<file path="config.mk">
export PLATFORM = asap7
export DESIGN_NAME = vram_fetch_fifo
export DESIGN_NICKNAME = d
export VERILOG_FILES = /design/src/rtl/vram_fetch_fifo.sv
export SDC_FILE = /design/constraint.sdc
export NUM_CORES = 1
export LEC_CHECK = 0
export BUFFER_PORTS_ARGS = -buffer_cell BUFx2_ASAP7_75t_R
export CELL_PAD_IN_SITES_DETAIL_PLACEMENT = 0
export CELL_PAD_IN_SITES_GLOBAL_PLACEMENT = 1
export CORE_MARGIN = 1
export CORE_UTILIZATION = 49
export CORNER = BC
export DETAILED_ROUTE_END_ITERATION = 8
export PLACE_DENSITY = 0.84
export SETUP_SLACK_MARGIN = 20.0
export SYNTH_ARGS = -nofsm -noshare
export SYNTH_HDL_FRONTEND = slang
export SYNTH_SLANG_ARGS = --single-unit
</file>
<file path="constraint.sdc">
# times in ps, capacitances in fF
create_clock -name clk -period 465 [get_ports clk]
set_input_delay 46.5 -clock clk [delete_from_list [all_inputs] [get_ports clk]]
set_output_delay 46.5 -clock clk [all_outputs]
set_load 1 [all_outputs]
</file>
<file path="src/rtl/vram_fetch_fifo.sv">
// Streams a run of consecutive 32-bit VRAM words through one arbiter read port
// into a small show-ahead FIFO that feeds the renderer over valid/ready.
module vram_fetch_fifo #(
    parameter int DEPTH_LOG2 = 2,
    parameter int LEN_W      = 8
) (
    input  logic                  clk,
    input  logic                  rst,
    input  logic                  start,
    input  logic [14:0]           start_addr,
    input  logic [LEN_W-1:0]      word_count,
    output logic                  busy,
    output logic                  done,
    output logic [14:0]           vram_addr,
    output logic                  vram_strobe,
    input  logic                  vram_ack,
    input  logic [31:0]           vram_rddata,
    output logic [31:0]           out_data,
    output logic                  out_valid,
    input  logic                  out_ready,
    output logic [DEPTH_LOG2:0]   fill_level
);
    localparam int DEPTH = 1 << DEPTH_LOG2;
    localparam int PW    = (DEPTH_LOG2 > 0) ? DEPTH_LOG2 : 1;
    localparam int CW    = DEPTH_LOG2 + 1;

    logic [DEPTH-1:0][31:0] mem_q;
    logic [PW-1:0]          wr_q, wr_d, rd_q, rd_d;
    logic [CW-1:0]          count_q, count_d, count_n;
    logic [14:0]            addr_q, addr_d;
    logic [LEN_W-1:0]       remain_q, remain_d, remain_n;
    logic                   busy_q, busy_d, done_q, done_d;
    logic                   ack, pop;

    function automatic logic [PW-1:0] ptr_inc(input logic [PW-1:0] p);
        return (p == PW'(DEPTH - 1)) ? '0 : p + PW'(1);
    endfunction

    // An ack is ignored in a start cycle (it belongs to the old run) and while
    // idle (trailing grant after rst).
    assign ack = vram_ack & ~start & busy_q;
    assign pop = out_ready & (count_q != '0) & ~start;

    assign remain_n = remain_q - LEN_W'(ack);
    assign count_n  = count_q + CW'(ack) - CW'(pop);

    // Address already advanced past a word being acked this cycle, so a
    // granted strobe is never repeated; one grant at most is ever in flight.
    assign vram_addr   = addr_q + 15'(ack);
    assign vram_strobe = busy_q & ~start & (remain_n != '0) & (count_n < CW'(DEPTH));

    assign busy       = busy_q;
    assign done       = done_q;
    assign out_data   = mem_q[rd_q];
    assign out_valid  = (count_q != '0);
    assign fill_level = count_q;

    always_comb begin
        addr_d   = vram_addr;
        remain_d = remain_n;
        count_d  = count_n;
        wr_d     = ack ? ptr_inc(wr_q) : wr_q;
        rd_d     = pop ? ptr_inc(rd_q) : rd_q;
        busy_d   = busy_q;
        done_d   = 1'b0;
        if (ack && remain_q == LEN_W'(1)) begin
            busy_d = 1'b0;
            done_d = 1'b1;
        end
        if (start) begin
            addr_d   = start_addr;
            remain_d = word_count;
            count_d  = '0;
            wr_d     = '0;
            rd_d     = '0;
            busy_d   = (word_count != '0);
            done_d   = (word_count == '0);
        end
    end

    always_ff @(posedge clk) begin
        if (rst) begin
            addr_q   <= '0;
            remain_q <= '0;
            count_q  <= '0;
            wr_q     <= '0;
            rd_q     <= '0;
            busy_q   <= 1'b0;
            done_q   <= 1'b0;
        end else begin
            addr_q   <= addr_d;
            remain_q <= remain_d;
            count_q  <= count_d;
            wr_q     <= wr_d;
            rd_q     <= rd_d;
            busy_q   <= busy_d;
            done_q   <= done_d;
        end
    end

    always_ff @(posedge clk) begin
        if (ack) mem_q[wr_q] <= vram_rddata;
    end
endmodule

</file>
==> report_table.html, run 1 <==
<table>
<tr><th>Metric</th><th>Value</th></tr>
<tr><th colspan="2">Outcome</th></tr>
<tr><td>Outcome</td><td>finished clean</td></tr>
<tr><th colspan="2">Finish</th></tr>
<tr><td># nets final</td><td>around 1,000</td></tr>
<tr><td>Post-Layout Cell Count</td><td>1,111</td></tr>
<tr><td>Share of cells above drive strength 1</td><td>between 20% and 30%</td></tr>
<tr><td>Number of filler instances in the final layout</td><td>approximately 1,300</td></tr>
<tr><td>N_diodes</td><td>0</td></tr>
<tr><td>Synthesis-to-layout area growth</td><td>14.6%</td></tr>
<tr><th colspan="2">Floorplan</th></tr>
<tr><td>Number of rows in the core area</td><td>55</td></tr>
<tr><td>Initial cell density of the core</td><td>49.6%</td></tr>
<tr><td>Overall die area</td><td>between 200 and 300 um^2</td></tr>
<tr><td>Horizontal extent of the die</td><td>approximately 17 um</td></tr>
<tr><td>Vertical die dimension</td><td>about 17 um</td></tr>
<tr><td>Num ports</td><td>approximately 110</td></tr>
<tr><td>Standard cell core area</td><td>221 um^2</td></tr>
<tr><th colspan="2">Power and ir drop</th></tr>
<tr><td>Share of power burned in the clock network</td><td>39.7%</td></tr>
<tr><td>Sequential share of power</td><td>between 40% and 50%</td></tr>
<tr><td>Total Power Consumption</td><td>roughly 1.4 mW</td></tr>
<tr><td>Cell Int Power</td><td>between 1 and 1.5 mW</td></tr>
<tr><td>Power per cell area</td><td>11,000 nW/um^2</td></tr>
<tr><td>Reported leakage power</td><td>between 70 and 80 nW</td></tr>
<tr><td>Relative contribution of combinational cells to total power</td><td>15.3%</td></tr>
<tr><td>Switching power</td><td>about 0.33 mW</td></tr>
<tr><td>Switching part of the total power</td><td>between 20% and 30%</td></tr>
<tr><td>Worst IR Drop VDD</td><td>approximately 3.9 mV</td></tr>
<tr><th colspan="2">STA</th></tr>
<tr><td>Number of pins exceeding their max-slew limit in the final report</td><td>0</td></tr>
<tr><td>Slew Limit Headroom</td><td>between 40 and 50%</td></tr>
<tr><td>Max Clk Rate</td><td>approximately 2600 MHz</td></tr>
<tr><td>Worst path setup slack after routing</td><td>between 80 and 90 ps</td></tr>
<tr><td>Post-Route Hold Slack</td><td>around 2.3 ps</td></tr>
<tr><td>Final number of setup-violating endpoints</td><td>0</td></tr>
<tr><td>Worst setup skew after layout</td><td>between 4 and 5 ps</td></tr>
<tr><td>Summed negative setup slack over all endpoints</td><td>0 ps</td></tr>
<tr><td>Number of hold violations in the final report</td><td>0</td></tr>
<tr><td>Fin crit period</td><td>around 380 ps</td></tr>
<tr><td>Setup repair after global routing missed its margin</td><td>no</td></tr>
<tr><td>Worst-Margin Slew</td><td>178 ps</td></tr>
<tr><td>Share of the clock period used by the worst path after layout</td><td>between 80 and 90%</td></tr>
<tr><th colspan="2">Worst setup path</th></tr>
<tr><td>Crit path top cell by count</td><td>XNOR2x2_ASAP7_75t_R</td></tr>
<tr><td>Critical-path cell list</td><td>NOR2x1 &gt; AND2x2 &gt; OR3x1 &gt; AOI21x1 &gt; FAx1 &gt; XNOR2x2 &gt; XNOR2x2 &gt; INVx1 &gt; OA211x2 &gt; BUFx2</td></tr>
<tr><td>Critical path buffer and inverter count</td><td>2</td></tr>
<tr><td>Logic depth of the worst register-to-register path</td><td>6</td></tr>
<tr><td>Worst setup path category</td><td>reg -&gt; out</td></tr>
<tr><td>Data arrival at the endpoint of the critical path</td><td>336 ps</td></tr>
<tr><td>Number of gates on the worst path with buffers counted</td><td>10</td></tr>
<tr><td>Largest fanout on the critical path</td><td>11</td></tr>
<tr><td>Slowest cell on the critical path</td><td>DFFHQNx1_ASAP7_75t_R</td></tr>
<tr><td>CP top delay family</td><td>simple AND/OR/NAND/NOR gates</td></tr>
<tr><td>Maximum single-stage delay on the critical path</td><td>between 50 and 60 ps</td></tr>
<tr><td>Required time of the critical path</td><td>between 400 and 500 ps</td></tr>
<tr><td>Crit. End Element</td><td>output port</td></tr>
<tr><td>CP Launch Type</td><td>register</td></tr>
<tr><th colspan="2">Placement</th></tr>
<tr><td>Pre-CTS setup slack</td><td>between 100 and 150 ps</td></tr>
<tr><td>Final weighted congestion of routability-driven global placement</td><td>~0.53</td></tr>
<tr><td>Number of instances in the placed design</td><td>about 1,000</td></tr>
<tr><td>Detail Placement HPWL</td><td>1210 um</td></tr>
<tr><td>Buffers added on ports</td><td>113</td></tr>
<tr><th colspan="2">Synthesis</th></tr>
<tr><td>Synthesized area per cell</td><td>approximately 0.13 um^2</td></tr>
<tr><td>Total of flip-flops plus latches after synthesis</td><td>160</td></tr>
<tr><td>Cell count after synthesis</td><td>~880</td></tr>
<tr><td>Mapped Area</td><td>between 100 and 150 um^2</td></tr>
<tr><td>Synthesized net count</td><td>937</td></tr>
<tr><td>Yosys warning count</td><td>1</td></tr>
<tr><td>Post-synthesis sequential area ratio</td><td>42.5%</td></tr>
<tr><td>Library cells used by synthesis</td><td>28</td></tr>
<tr><th colspan="2">GRT</th></tr>
<tr><td>Residual overflow from global routing</td><td>0</td></tr>
<tr><td>Number of global-route vias before repair</td><td>between 6,000 and 7,000</td></tr>
<tr><td>First-pass GRT wire length</td><td>approximately 3100 um</td></tr>
<tr><td>Largest net degree at the start of global routing</td><td>65</td></tr>
<tr><td>Total track usage</td><td>about 8.2%</td></tr>
<tr><th colspan="2">Drt</th></tr>
<tr><td>Final ANT Viol Nets</td><td>0</td></tr>
<tr><td>Final routed wirelength across all metal layers</td><td>roughly 1900 um</td></tr>
<tr><td>DRC violation total after the first TritonRoute iteration</td><td>106</td></tr>
<tr><td>DR pass1 iterations</td><td>3</td></tr>
<tr><td>Detail-routed net length per standard cell</td><td>between 1.5 and 2 um</td></tr>
<tr><td>Routed length on M2</td><td>a little over 800 um</td></tr>
<tr><td>M4 Routed Length</td><td>approximately 170 um</td></tr>
<tr><td>Residual DRC count</td><td>0</td></tr>
<tr><td>Detailed-routed wire length on M3</td><td>roughly 860 um</td></tr>
<tr><td>Average via count per standard cell</td><td>6.47</td></tr>
<tr><td>Number of vias after detailed routing</td><td>about 7,200</td></tr>
<tr><td>Highest layer used for signal routing</td><td>M5</td></tr>
<tr><th colspan="2">Job</th></tr>
<tr><td># Max-Cap Violations</td><td>0</td></tr>
<tr><th colspan="2">CTS</th></tr>
<tr><td>Number of buffers on the longest clock path</td><td>2</td></tr>
<tr><td>Register clock-pin slew on the reported worst setup and hold paths</td><td>15 ps</td></tr>
<tr><td>Number of buffers inserted during clock tree synthesis</td><td>17</td></tr>
<tr><td>Worst-Skew Late Latency</td><td>approximately 63 ps</td></tr>
<tr><td>Clock Sink Count</td><td>160</td></tr>
<tr><td>TritonCTS clock tree</td><td>built</td></tr>
<tr><td>H-Tree Depth</td><td>4</td></tr>
<tr><td>Cell at the root of the clock tree</td><td>BUFx4_ASAP7_75t_R</td></tr>
<tr><th colspan="2">Min path</th></tr>
<tr><td>Cell count of the worst hold path</td><td>2</td></tr>
<tr><td>Hold/Removal Path Class</td><td>in -&gt; reg</td></tr>
</table>
==> area by class of cell <==
| type | count | area (um^2) | area share (%) |
|---|---|---|---|
| Multi-Input combinational cell | 577 | 54.4 | 43.3 |
| Sequential cell | 160 | 46.7 | 37.2 |
| Clock inverter | 6 | 1.04 | 0.824 |
| Clock buffer | 26 | 5.44 | 4.33 |
| Timing Repair Buffer | 152 | 11.4 | 9.05 |
| Tap cell | 110 | 3.21 | 2.55 |
| Inverter | 80 | 3.50 | 2.78 |
==> Yosys cell counts, drive strengths merged <==
master | n | area share [%]
NOR3 | 1 | 0.15
NOR2 | 166 | 13
OR4 | 10 | 0.93
OR3 | 12 | 0.96
OA21 | 16 | 1.5
NAND2 | 40 | 3.2
AND2 | 31 | 2.5
AO32 | 1 | 0.11
AND5 | 2 | 0.21
NAND3 | 1 | 0.15
INV | 80 | 3.2
BUF | 59 | 4.7
AO22 | 2 | 0.24
FA | 1 | 0.19
AOI21 | 7 | 0.74
OR5 | 3 | 0.32
OA211 | 33 | 3.5
XNOR2 | 14 | 2.0
DFFHQN | 160 | 43
OR2 | 3 | 0.24
XOR2 | 7 | 1.0
AND4 | 3 | 0.28
AO21 | 198 | 16
OAI21 | 8 | 0.85
AND3 | 18 | 1.4
==> state kept, by name, summed over array words and instances (netlist names) <==
signal      cells
mem_q         128
busy            1
done            1
wr_q            2
remain_q        8
fill_level      3
rd_q            2
addr_q         15
==> worst register-to-register path, stage delays in order, from the launching register on <==
cell                  delay (ps)
DFFHQNx1_ASAP7_75t_R          52
NOR2x1_ASAP7_75t_R            30
AND2x2_ASAP7_75t_R            36
AND3x2_ASAP7_75t_R            45
BUFx3_ASAP7_75t_R             57
NOR2x1_ASAP7_75t_R            33
AO21x1_ASAP7_75t_R            19
==> power groups by stage <==
| stage | sequential (mW) | combinational, mW | clock, mW |
|---|---|---|---|
| floorplan | 0.636 | 0.153 | 0 |
| detailed placement | 0.640 | 0.207 | 0 |
| finish | 0.622 | 0.212 | 0.549 |
| global placement | 0.639 | 0.207 | 0 |
| CTS | 0.623 | 0.211 | 0.556 |
| global route | 0.625 | 0.224 | 0.571 |
==> logic make-up (layout without fill, tap and decap cells) <==
family | after synthesis | count (layout) | share of synthesized area (%)
AND/OR/NAND/NOR | 290 | 290 | 23.6
AO/OA/AOI/OAI | 265 | 265 | 22.7
flip-flops | 160 | 160 | 42.5
buffers and inverters | 139 | 264 | 7.91
XOR/XNOR | 21 | 21 | 3.07
adder cells (fa/ha/maj) | 1 | 1 | 0.186
==> final timing paths <==
kind / from / to / slack, ps
max: busy / vram_strobe / 82
min reg2reg: mem_q[44] / mem_q[44] / 47
max reg2reg: busy / mem_q[116] / 190
min: vram_rddata[1] / mem_q[1] / 2
==> through the flow <==
step | utilization [%] | cell area, um^2
global placement | 52.8 | 117
finish | 56.8 | 126
floorplan | - | 110
detailed placement | 52.8 | 117
global route | 56.8 | 126
CTS | 56.2 | 124
==> metal layers <==
layer  vias to the layer above  GRT usage, %
M1                        3097             -
M7                           -             0
M2                        3696          18.9
M6                           0             0
M4                          66          3.11
M3                         326          15.9
M5                           0          2.39
==> cells in the final DEF (no fill, tap or decap), drive strengths merged, types with 2 or more instances in the layout <==
| master | instances |
|---|---|
| AND3 | 18 |
| AND2 | 31 |
| NAND2 | 40 |
| OR5 | 3 |
| AO21 | 198 |
| BUF | 178 |
| AO22 | 2 |
| INV | 84 |
| OR4 | 10 |
| OR2 | 3 |
| AND5 | 2 |
| OA21 | 16 |
| AOI21 | 7 |
| OAI21 | 8 |
| OR3 | 12 |
| CKINVDC | 2 |
| AND4 | 3 |
| DFFHQN | 160 |
| NOR2 | 166 |
| XOR2 | 7 |
| OA211 | 33 |
| XNOR2 | 14 |
==> what timing repair did <==
item,CTS,global route
resized for setup,0,0
hold endpoints to repair,29,56
hold buffers,14,17
setup buffers,0,0
endpoints found under the setup margin,0,0
(Power assumes the default switching activity.)
==> run 2: changes to the inputs <==
--- a/config.mk
+++ b/config.mk
@@ -9,10 +9,10 @@
 export CELL_PAD_IN_SITES_DETAIL_PLACEMENT = 0
 export CELL_PAD_IN_SITES_GLOBAL_PLACEMENT = 1
 export CORE_MARGIN = 1
-export CORE_UTILIZATION = 49
+export CORE_UTILIZATION = 41
 export CORNER = BC
 export DETAILED_ROUTE_END_ITERATION = 8
-export PLACE_DENSITY = 0.84
+export PLACE_DENSITY = 0.75
 export SETUP_SLACK_MARGIN = 20.0
 export SYNTH_ARGS = -nofsm -noshare
 export SYNTH_HDL_FRONTEND = slang
==> constraint.sdc (replaced) <==
# times in ps, capacitances in fF
create_clock -name clk -period 340 [get_ports clk]
set_input_delay 34 -clock clk [delete_from_list [all_inputs] [get_ports clk]]
set_output_delay 34 -clock clk [all_outputs]
set_load 1 [all_outputs]
==> report_table.html, run 2 (synthesis results as in run 1) <==
<table>
<tr><th>Metric</th><th>Value</th></tr>
<tr><th colspan="2">Outcome</th></tr>
<tr><td>Outcome</td><td>finished clean (unchanged)</td></tr>
<tr><th colspan="2">Power and ir drop</th></tr>
<tr><td>Worst IR Drop VDD</td><td>4.37 mV (was 3.88 mV)</td></tr>
<tr><td>Reported leakage power</td><td>83.7 nW (was 79.1 nW)</td></tr>
<tr><td>Power per cell area</td><td>14,000 nW/um^2 (was 11,000 nW/um^2)</td></tr>
<tr><th colspan="2">Worst setup path</th></tr>
<tr><td>CP Launch Type</td><td>register (unchanged)</td></tr>
<tr><td>Critical path startpoint</td><td>fill_level[1] (was busy)</td></tr>
<tr><td>Crit path top cell by count</td><td>XNOR2x2_ASAP7_75t_R (unchanged)</td></tr>
<tr><td>Largest fanout on the critical path</td><td>2 (was 11)</td></tr>
<tr><td>Reg2reg start</td><td>busy (unchanged)</td></tr>
<tr><td>Worst setup path category</td><td>reg -&gt; out (unchanged)</td></tr>
<tr><td>Data arrival at the endpoint of the critical path</td><td>283 ps (was 336 ps)</td></tr>
<tr><td>Register-to-Register Setup Slack</td><td>105 ps (was 190 ps)</td></tr>
<tr><td>Critical-path cell list</td><td>NAND3x2 &gt; NAND2x2 &gt; OR3x2 &gt; AOI21x1 &gt; FAx1 &gt; XNOR2x2 &gt; XNOR2x2 &gt; INVx1 &gt; OA211x2 &gt; BUFx3 (was NOR2x1 &gt; AND2x2 &gt; OR3x1 &gt; AOI21x1 &gt; FAx1 &gt; XNOR2x2 &gt; XNOR2x2 &gt; INVx1 &gt; OA211x2 &gt; BUFx2)</td></tr>
<tr><td>Required time of the critical path</td><td>306 ps (was 419 ps)</td></tr>
<tr><td>Slowest cell on the critical path</td><td>DFFHQNx2_ASAP7_75t_R (was DFFHQNx1_ASAP7_75t_R)</td></tr>
<tr><td>Maximum single-stage delay on the critical path</td><td>47 ps (was 53 ps)</td></tr>
<tr><td>Crit. End Element</td><td>output port (unchanged)</td></tr>
<tr><th colspan="2">Drt</th></tr>
<tr><td>Final routed wirelength across all metal layers</td><td>2060 um (was 1890 um)</td></tr>
<tr><td>Detail-routed net length per standard cell</td><td>1.72 um (was 1.70 um)</td></tr>
<tr><td>Residual DRC count</td><td>0 (unchanged)</td></tr>
<tr><td>Average via count per standard cell</td><td>6.29 (was 6.47)</td></tr>
<tr><td>Final ANT Viol Nets</td><td>0 (unchanged)</td></tr>
<tr><td>DRC violation total after the first TritonRoute iteration</td><td>116 (was 106)</td></tr>
<tr><td>DR pass1 iterations</td><td>3 (unchanged)</td></tr>
<tr><td>Number of vias after detailed routing</td><td>7,552 (was 7,185)</td></tr>
<tr><th colspan="2">CTS</th></tr>
<tr><td>H-Tree Depth</td><td>4 (unchanged)</td></tr>
<tr><td>Number of buffers inserted during clock tree synthesis</td><td>17 (unchanged)</td></tr>
<tr><td>Register clock-pin slew on the reported worst setup and hold paths</td><td>13 ps (was 15 ps)</td></tr>
<tr><td>Clock Sink Count</td><td>160 (unchanged)</td></tr>
<tr><td>Worst-Skew Late Latency</td><td>62 ps (was 63 ps)</td></tr>
<tr><td>Number of buffers on the longest clock path</td><td>2 (unchanged)</td></tr>
<tr><td>TritonCTS clock tree</td><td>built (unchanged)</td></tr>
<tr><td>Cell at the root of the clock tree</td><td>BUFx4_ASAP7_75t_R (unchanged)</td></tr>
<tr><th colspan="2">STA</th></tr>
<tr><td>Worst setup skew after layout</td><td>3.86 ps (was 4.59 ps)</td></tr>
<tr><td>Number of pins exceeding their max-slew limit in the final report</td><td>0 (unchanged)</td></tr>
<tr><td>Number of hold violations in the final report</td><td>0 (unchanged)</td></tr>
<tr><td>Post-Route Hold Slack</td><td>2.46 ps (was 2.32 ps)</td></tr>
<tr><td>Fin crit period</td><td>between 300 and 400 ps</td></tr>
<tr><td>Setup repair after global routing missed its margin</td><td>yes (was no)</td></tr>
<tr><td>Slew Limit Headroom</td><td>67.3% (was 44.4%)</td></tr>
<tr><td>Max Clk Rate</td><td>3150 MHz</td></tr>
<tr><td>Final number of setup-violating endpoints</td><td>0 (unchanged)</td></tr>
<tr><td>Worst-Margin Slew</td><td>105 ps (was 178 ps)</td></tr>
<tr><td>Summed negative setup slack over all endpoints</td><td>0 ps (unchanged)</td></tr>
<tr><td>Share of the clock period used by the worst path after layout</td><td>between 90 and 100%</td></tr>
<tr><th colspan="2">Min path</th></tr>
<tr><td>Worst Min Path Start</td><td>vram_rddata[10] (was vram_rddata[1])</td></tr>
<tr><td>Hold/Removal Path Class</td><td>in -&gt; reg (unchanged)</td></tr>
<tr><th colspan="2">GRT</th></tr>
<tr><td>M4 Usage GRT</td><td>2.63% (was 3.11%)</td></tr>
<tr><td>GRT busiest layer</td><td>M2 (unchanged)</td></tr>
<tr><td>M2 layer usage reported by global route</td><td>18.0% (was 18.9%)</td></tr>
<tr><td>Number of global-route vias before repair</td><td>7,128 (was 6,929)</td></tr>
<tr><td>Residual overflow from global routing</td><td>0 (unchanged)</td></tr>
<tr><td>Largest net degree at the start of global routing</td><td>53 (was 65)</td></tr>
<tr><td>Global-route M3 utilization</td><td>14.3% (was 15.9%)</td></tr>
<tr><td>First-pass GRT wire length</td><td>3340 um (was 3100 um)</td></tr>
<tr><td>Total track usage</td><td>7.50% (was 8.22%)</td></tr>
<tr><th colspan="2">Finish</th></tr>
<tr><td>Commonest cells after routing, fill and taps aside</td><td>BUFx2_ASAP7_75t_R (207), AO21x1_ASAP7_75t_R (198), NOR2x1_ASAP7_75t_R (166), DFFHQNx1_ASAP7_75t_R (156), INVx1_ASAP7_75t_R (80) (was AO21x1_ASAP7_75t_R (198), NOR2x1_ASAP7_75t_R (166), DFFHQNx1_ASAP7_75t_R (159), BUFx2_ASAP7_75t_R (148), INVx1_ASAP7_75t_R (80))</td></tr>
<tr><td>N_diodes</td><td>0 (unchanged)</td></tr>
<tr><td>Number of filler instances in the final layout</td><td>1,477 (was 1,255)</td></tr>
<tr><td>Registers with the highest flip-flop counts</td><td>mem_q (128), addr_q (15), remain_q (8) (unchanged)</td></tr>
<tr><td>Most flop-heavy register</td><td>mem_q (unchanged)</td></tr>
<tr><td>Number of flip-flops under the largest register name</td><td>128 (unchanged)</td></tr>
<tr><td>Share of cells above drive strength 1</td><td>35.0% (was 29.3%)</td></tr>
<tr><td>Synthesis-to-layout area growth</td><td>19.6% (was 14.6%)</td></tr>
<tr><td># nets final</td><td>1,129 (was 1,049)</td></tr>
<tr><td>Util after Layout</td><td>49.7% (was 56.8%)</td></tr>
<tr><td>Leading cell type in the layout, fill and taps excluded</td><td>BUFx2_ASAP7_75t_R (was AO21x1_ASAP7_75t_R)</td></tr>
<tr><th colspan="2">Floorplan</th></tr>
<tr><td>Standard cell core area</td><td>264 um^2 (was 221 um^2)</td></tr>
<tr><td>Initial cell density of the core</td><td>41.5% (was 49.6%)</td></tr>
<tr><td>Horizontal extent of the die</td><td>18.4 um (was 17.0 um)</td></tr>
<tr><td>Overall die area</td><td>337 um^2 (was 288 um^2)</td></tr>
<tr><td>Vertical die dimension</td><td>18.4 um (was 17.0 um)</td></tr>
<tr><td>Number of rows in the core area</td><td>60 (was 55)</td></tr>
<tr><td>Num ports</td><td>114 (unchanged)</td></tr>
<tr><th colspan="2">Placement</th></tr>
<tr><td>Detail Placement HPWL</td><td>1360 um (was 1210 um)</td></tr>
<tr><td>Final weighted congestion of routability-driven global placement</td><td>0.512 (was 0.527)</td></tr>
<tr><td>Buffers added on ports</td><td>113 (unchanged)</td></tr>
<tr><th colspan="2">Job</th></tr>
<tr><td># Max-Cap Violations</td><td>0 (unchanged)</td></tr>
</table>
## run 2: cell types whose count changed in the layout (fill, tap and decap cells not counted), moves of 2 or more
cell / delta
BUFx12_ASAP7_75t_R: -2
BUFx3_ASAP7_75t_R: +20
INVx3_ASAP7_75t_R: +3
DFFHQNx1_ASAP7_75t_R: -3
CKINVDCx5p33_ASAP7_75t_R: -2
BUFx2_ASAP7_75t_R: +59
DFFHQNx2_ASAP7_75t_R: +3
BUFx4f_ASAP7_75t_R: +3
## run 2: per-layer routing
layer	share of wire (%)	vias to the layer above	routed length, um
M1	-	3255	-
M2	45	3970	929
M3	45	267	931
M4	7.2	60	149
M5	2.4	0	49
M6	0	0	0
M7	0	-	0
## run 2: cell type report
| class | count | area, um^2 | area share [%] |
|---|---|---|---|
| well taps | 120 | 3.50 | 2.67 |
| flip-flops and latches | 160 | 46.7 | 35.6 |
| inverters | 80 | 3.50 | 2.67 |
| repair buffers | 232 | 17.5 | 13.3 |
| multi-input cells | 577 | 54.7 | 41.7 |
| clock buffers | 25 | 4.81 | 3.67 |
| clock inverters | 6 | 0.510 | 0.389 |
## run 2: power breakdown
part / switching (mW) / internal (mW) / total [mW]
clock: 0.278 / 0.398 / 0.677
combinational: 0.119 / 0.192 / 0.311
sequential: 0.0473 / 0.803 / 0.851
## run 2: worst max-delay path: cells and delay by family, from the launching register on
| family | cells | cell delay (ps) |
|---|---|---|
| xor+xnor | 2 | 45 |
| buf+inv | 2 | 19 |
| fa+ha+maj | 1 | 16 |
| compound gates | 2 | 37 |
| flops | 1 | 47 |
| simple gates | 3 | 56 |
## run 2: timing repair
item,in CTS,in global routing
endpoints found under the hold margin,146,33
setup buffers,8,1
setup endpoints to repair,1,1
hold buffers,79,13
gates resized for setup,6,2
pin swaps,7,4
## run 2: through the flow
stage	total power [mW]	setup slack (ps)	std cells	instance area, um^2
after detailed placement	1.16	49.2	1068	118
after global placement	1.16	51.6	1068	118
after global routing	1.89	13.0	1200	131
after CTS	1.85	17.4	1186	130
after floorplan	1.08	57.7	876	110
final	1.84	22.9	1200	131
## run 2: worst paths after layout
check,end,depth (start not counted)
max,vram_strobe,10
min,mem_q[42],3
max reg2reg,addr_q[7],8
min reg2reg,mem_q[44],2
==> run 3: changes to the inputs <==
--- a/config.mk
+++ b/config.mk
@@ -12,6 +12,7 @@
 export CORE_UTILIZATION = 41
 export CORNER = BC
 export DETAILED_ROUTE_END_ITERATION = 8
+export HOLD_SLACK_MARGIN = 8.0
 export PLACE_DENSITY = 0.75
 export SETUP_SLACK_MARGIN = 20.0
 export SYNTH_ARGS = -nofsm -noshare
==> report_table.html, run 3 (synthesis results as in run 1) <==
<table>
<tr><th>Metric</th><th>Value</th></tr>
<tr><th colspan="2">Outcome</th></tr>
<tr><td>Outcome</td><td>finished clean (unchanged)</td></tr>
<tr><th colspan="2">Job</th></tr>
<tr><td># Max-Cap Violations</td><td>0 (unchanged)</td></tr>
<tr><th colspan="2">STA</th></tr>
<tr><td>Worst-Margin Slew</td><td>113 ps (was 105 ps)</td></tr>
<tr><td>Summed negative setup slack over all endpoints</td><td>0 ps (unchanged)</td></tr>
<tr><td>Share of the clock period used by the worst path after layout</td><td>93.3% (about the same)</td></tr>
<tr><td>Worst setup skew after layout</td><td>3.86 ps (about the same)</td></tr>
<tr><td>Slew Limit Headroom</td><td>64.6% (was 67.3%)</td></tr>
<tr><td>Fin crit period</td><td>317 ps (about the same)</td></tr>
<tr><td>Number of hold violations in the final report</td><td>0 (unchanged)</td></tr>
<tr><td>Max Clk Rate</td><td>3150 MHz (about the same)</td></tr>
<tr><td>Setup repair after global routing missed its margin</td><td>yes (unchanged)</td></tr>
<tr><td>Final number of setup-violating endpoints</td><td>0 (unchanged)</td></tr>
<tr><td>Number of pins exceeding their max-slew limit in the final report</td><td>0 (unchanged)</td></tr>
<tr><th colspan="2">Min path</th></tr>
<tr><td>Cell count of the worst hold path</td><td>4 (was 3)</td></tr>
<tr><td>Hold EP</td><td>addr_q[7] (was mem_q[42])</td></tr>
<tr><td>Hold/Removal Path Class</td><td>in -&gt; reg (unchanged)</td></tr>
<tr><td>Worst Min Path Start</td><td>rst (was vram_rddata[10])</td></tr>
<tr><th colspan="2">Worst setup path</th></tr>
<tr><td>Crit path top cell by count</td><td>XNOR2x2_ASAP7_75t_R (unchanged)</td></tr>
<tr><td>Largest fanout on the critical path</td><td>2 (unchanged)</td></tr>
<tr><td>Critical path buffer and inverter count</td><td>2 (unchanged)</td></tr>
<tr><td>Crit. End Element</td><td>output port (unchanged)</td></tr>
<tr><td>CP Launch Type</td><td>register (unchanged)</td></tr>
<tr><td>Required time of the critical path</td><td>306 ps (about the same)</td></tr>
<tr><td>CP top delay family</td><td>simple AND/OR/NAND/NOR gates (unchanged)</td></tr>
<tr><td>Slowest cell on the critical path</td><td>DFFHQNx2_ASAP7_75t_R (unchanged)</td></tr>
<tr><td>Data arrival at the endpoint of the critical path</td><td>283 ps (about the same)</td></tr>
<tr><td>Maximum single-stage delay on the critical path</td><td>47 ps (about the same)</td></tr>
<tr><td>Critical-path cell list</td><td>NAND3x2 &gt; NAND2x2 &gt; OR3x2 &gt; AOI21x1 &gt; FAx1 &gt; XNOR2x2 &gt; XNOR2x2 &gt; INVx1 &gt; OA211x2 &gt; BUFx3 (unchanged)</td></tr>
<tr><td>Worst reg2reg endpoint</td><td>addr_q[7] (unchanged)</td></tr>
<tr><td>Worst setup path category</td><td>reg -&gt; out (unchanged)</td></tr>
<tr><td>Reg2reg start</td><td>busy (unchanged)</td></tr>
<tr><td>Critical path startpoint</td><td>fill_level[1] (unchanged)</td></tr>
<tr><td>Register-to-Register Setup Slack</td><td>105 ps (about the same)</td></tr>
<tr><td>Logic depth of the worst register-to-register path</td><td>8 (unchanged)</td></tr>
<tr><th colspan="2">Power and ir drop</th></tr>
<tr><td>Switching part of the total power</td><td>24.2% (about the same)</td></tr>
<tr><td>Sequential share of power</td><td>46.1% (was 46.3%)</td></tr>
<tr><td>Power per cell area</td><td>13,900 nW/um^2 (was 14,000 nW/um^2)</td></tr>
<tr><td>Share of power burned in the clock network</td><td>36.7% (was 36.8%)</td></tr>
<tr><td>Cell Int Power</td><td>1.40 mW (was 1.39 mW)</td></tr>
<tr><td>Worst IR Drop VDD</td><td>4.37 mV (about the same)</td></tr>
<tr><td>Switching power</td><td>0.446 mW (was 0.445 mW)</td></tr>
<tr><td>Relative contribution of combinational cells to total power</td><td>17.2% (was 16.9%)</td></tr>
<tr><td>Total Power Consumption</td><td>1.84 mW (about the same)</td></tr>
<tr><td>Reported leakage power</td><td>84.7 nW (was 83.7 nW)</td></tr>
<tr><th colspan="2">Drt</th></tr>
<tr><td>DR pass1 iterations</td><td>2 (was 3)</td></tr>
<tr><td>Detailed-routed wire length on M3</td><td>950 um (was 931 um)</td></tr>
<tr><td>Residual DRC count</td><td>0 (unchanged)</td></tr>
<tr><td>Final ANT Viol Nets</td><td>0 (unchanged)</td></tr>
<tr><td>Number of vias after detailed routing</td><td>7,704 (was 7,552)</td></tr>
<tr><td>Average via count per standard cell</td><td>6.30 (was 6.29)</td></tr>
<tr><td>M4 Routed Length</td><td>148 um (was 149 um)</td></tr>
<tr><td>Final routed wirelength across all metal layers</td><td>2090 um (was 2060 um)</td></tr>
<tr><td>Detail-routed net length per standard cell</td><td>1.71 um (was 1.72 um)</td></tr>
<tr><td>Routed length on M2</td><td>939 um (was 929 um)</td></tr>
<tr><td>DRC violation total after the first TritonRoute iteration</td><td>121 (was 116)</td></tr>
<tr><th colspan="2">CTS</th></tr>
<tr><td>Cell at the root of the clock tree</td><td>BUFx4_ASAP7_75t_R (unchanged)</td></tr>
<tr><td>Number of buffers inserted during clock tree synthesis</td><td>17 (unchanged)</td></tr>
<tr><td>H-Tree Depth</td><td>4 (unchanged)</td></tr>
<tr><td>Number of buffers on the longest clock path</td><td>2 (unchanged)</td></tr>
<tr><td>TritonCTS clock tree</td><td>built (unchanged)</td></tr>
<tr><td>Register clock-pin slew on the reported worst setup and hold paths</td><td>13 ps (about the same)</td></tr>
<tr><td>Worst-Skew Late Latency</td><td>62 ps (about the same)</td></tr>
<tr><td>Clock Sink Count</td><td>160 (unchanged)</td></tr>
<tr><th colspan="2">Floorplan</th></tr>
<tr><td>Initial cell density of the core</td><td>41.5% (unchanged)</td></tr>
<tr><td>Vertical die dimension</td><td>18.4 um (unchanged)</td></tr>
<tr><td>Num ports</td><td>114 (unchanged)</td></tr>
<tr><td>Standard cell core area</td><td>264 um^2 (unchanged)</td></tr>
<tr><td>Overall die area</td><td>337 um^2 (unchanged)</td></tr>
<tr><td>Horizontal extent of the die</td><td>18.4 um (unchanged)</td></tr>
<tr><td>Number of rows in the core area</td><td>60 (unchanged)</td></tr>
<tr><th colspan="2">GRT</th></tr>
<tr><td>Largest net degree at the start of global routing</td><td>53 (unchanged)</td></tr>
<tr><td>First-pass GRT wire length</td><td>3400 um (was 3340 um)</td></tr>
<tr><td>Residual overflow from global routing</td><td>0 (unchanged)</td></tr>
<tr><td>Total track usage</td><td>7.60% (was 7.50%)</td></tr>
<tr><td>M2 layer usage reported by global route</td><td>18.2% (was 18.0%)</td></tr>
<tr><td>Number of global-route vias before repair</td><td>7,264 (was 7,128)</td></tr>
<tr><td>GRT busiest layer</td><td>M2 (unchanged)</td></tr>
<tr><td>M4 Usage GRT</td><td>2.69% (was 2.63%)</td></tr>
<tr><td>Global-route M3 utilization</td><td>14.5% (was 14.3%)</td></tr>
<tr><th colspan="2">Placement</th></tr>
<tr><td>Final weighted congestion of routability-driven global placement</td><td>0.512 (unchanged)</td></tr>
<tr><td>Detail Placement HPWL</td><td>1360 um (unchanged)</td></tr>
<tr><td>Buffers added on ports</td><td>113 (unchanged)</td></tr>
<tr><td>Standard cell area after detailed placement</td><td>118 um^2 (unchanged)</td></tr>
<tr><td>Number of instances in the placed design</td><td>1,068 (unchanged)</td></tr>
<tr><th colspan="2">Finish</th></tr>
<tr><td>Util after Layout</td><td>50.3% (was 49.7%)</td></tr>
<tr><td>Registers with the highest flip-flop counts</td><td>mem_q (128), addr_q (15), remain_q (8) (unchanged)</td></tr>
<tr><td># nets final</td><td>1,151 (was 1,129)</td></tr>
<tr><td>Synthesis-to-layout area growth</td><td>21.1% (was 19.6%)</td></tr>
<tr><td>N_diodes</td><td>0 (unchanged)</td></tr>
<tr><td>Post-Layout Cell Count</td><td>1,222 (was 1,200)</td></tr>
<tr><td>Most flop-heavy register</td><td>mem_q (unchanged)</td></tr>
<tr><td>Leading cell type in the layout, fill and taps excluded</td><td>BUFx2_ASAP7_75t_R (unchanged)</td></tr>
<tr><td>Commonest cells after routing, fill and taps aside</td><td>BUFx2_ASAP7_75t_R (229), AO21x1_ASAP7_75t_R (198), NOR2x1_ASAP7_75t_R (166), DFFHQNx1_ASAP7_75t_R (156), INVx1_ASAP7_75t_R (80) (was BUFx2_ASAP7_75t_R (207), AO21x1_ASAP7_75t_R (198), NOR2x1_ASAP7_75t_R (166), DFFHQNx1_ASAP7_75t_R (156), INVx1_ASAP7_75t_R (80))</td></tr>
<tr><td>Final cell area excluding filler cells</td><td>133 um^2 (was 131 um^2)</td></tr>
<tr><td>Number of flip-flops under the largest register name</td><td>128 (unchanged)</td></tr>
<tr><td>Share of cells above drive strength 1</td><td>36.3% (was 35.0%)</td></tr>
</table>
run 3: changes by cell type in the layout (fill, tap and decap cells not counted):
cell,delta
BUFx2_ASAP7_75t_R,+22
run 3: final cells by class:
| class | count | area (um^2) |
|---|---|---|
| Clock buffer | 25 | 4.81 |
| Clock inverter | 6 | 0.510 |
| Fill cell | 1492 | 131 |
| Inverter | 80 | 3.50 |
| Timing Repair Buffer | 254 | 19.1 |
| Multi-Input combinational cell | 577 | 54.7 |
| Sequential cell | 160 | 46.7 |
| Tap cell | 120 | 3.50 |
run 3: through the flow:
step	hold WS (ps)	setup WS [ps]
finish	11.0	22.7
global route	8.29	13.0
CTS	8.38	17.8
detailed placement	46.4	49.2
global placement	46.6	51.6
floorplan	36.6	57.7
run 3: worst max path at each step:
stage | end | cells after the start
final | vram_strobe | 10
after global routing | vram_strobe | 10
after CTS | vram_strobe | 10
after detailed placement | vram_strobe | 11
after global placement | vram_strobe | 11
after floorplan | vram_strobe | 10
run 3: repair_timing:
item,CTS,global route
pin swaps,7,4
endpoints found under the setup margin,1,1
hold buffers,110,4
endpoints found under the hold margin,153,4
resized for setup,6,2
setup buffers,8,1
run 3: layer usage:
layer	vias to the layer above	part of all wire, %
M1	3299	-
M2	4070	45
M3	275	46
M4	60	7.1
M5	0	2.4
M6	0	0
M7	-	0
run 3: worst min-delay path: stages:
cell,delay [ps]
BUFx2_ASAP7_75t_R,10
BUFx2_ASAP7_75t_R,20
AOI21x1_ASAP7_75t_R,8
BUFx2_ASAP7_75t_R,13
run 3: power by group through the flow:
stage                     combinational, mW  clock (mW)  sequential [mW]
after CTS                             0.319       0.686            0.851
after global placement                0.287           0            0.874
final                                 0.317       0.676            0.851
after floorplan                       0.210           0            0.870
after detailed placement              0.288           0            0.874
after global routing                  0.334       0.707            0.854
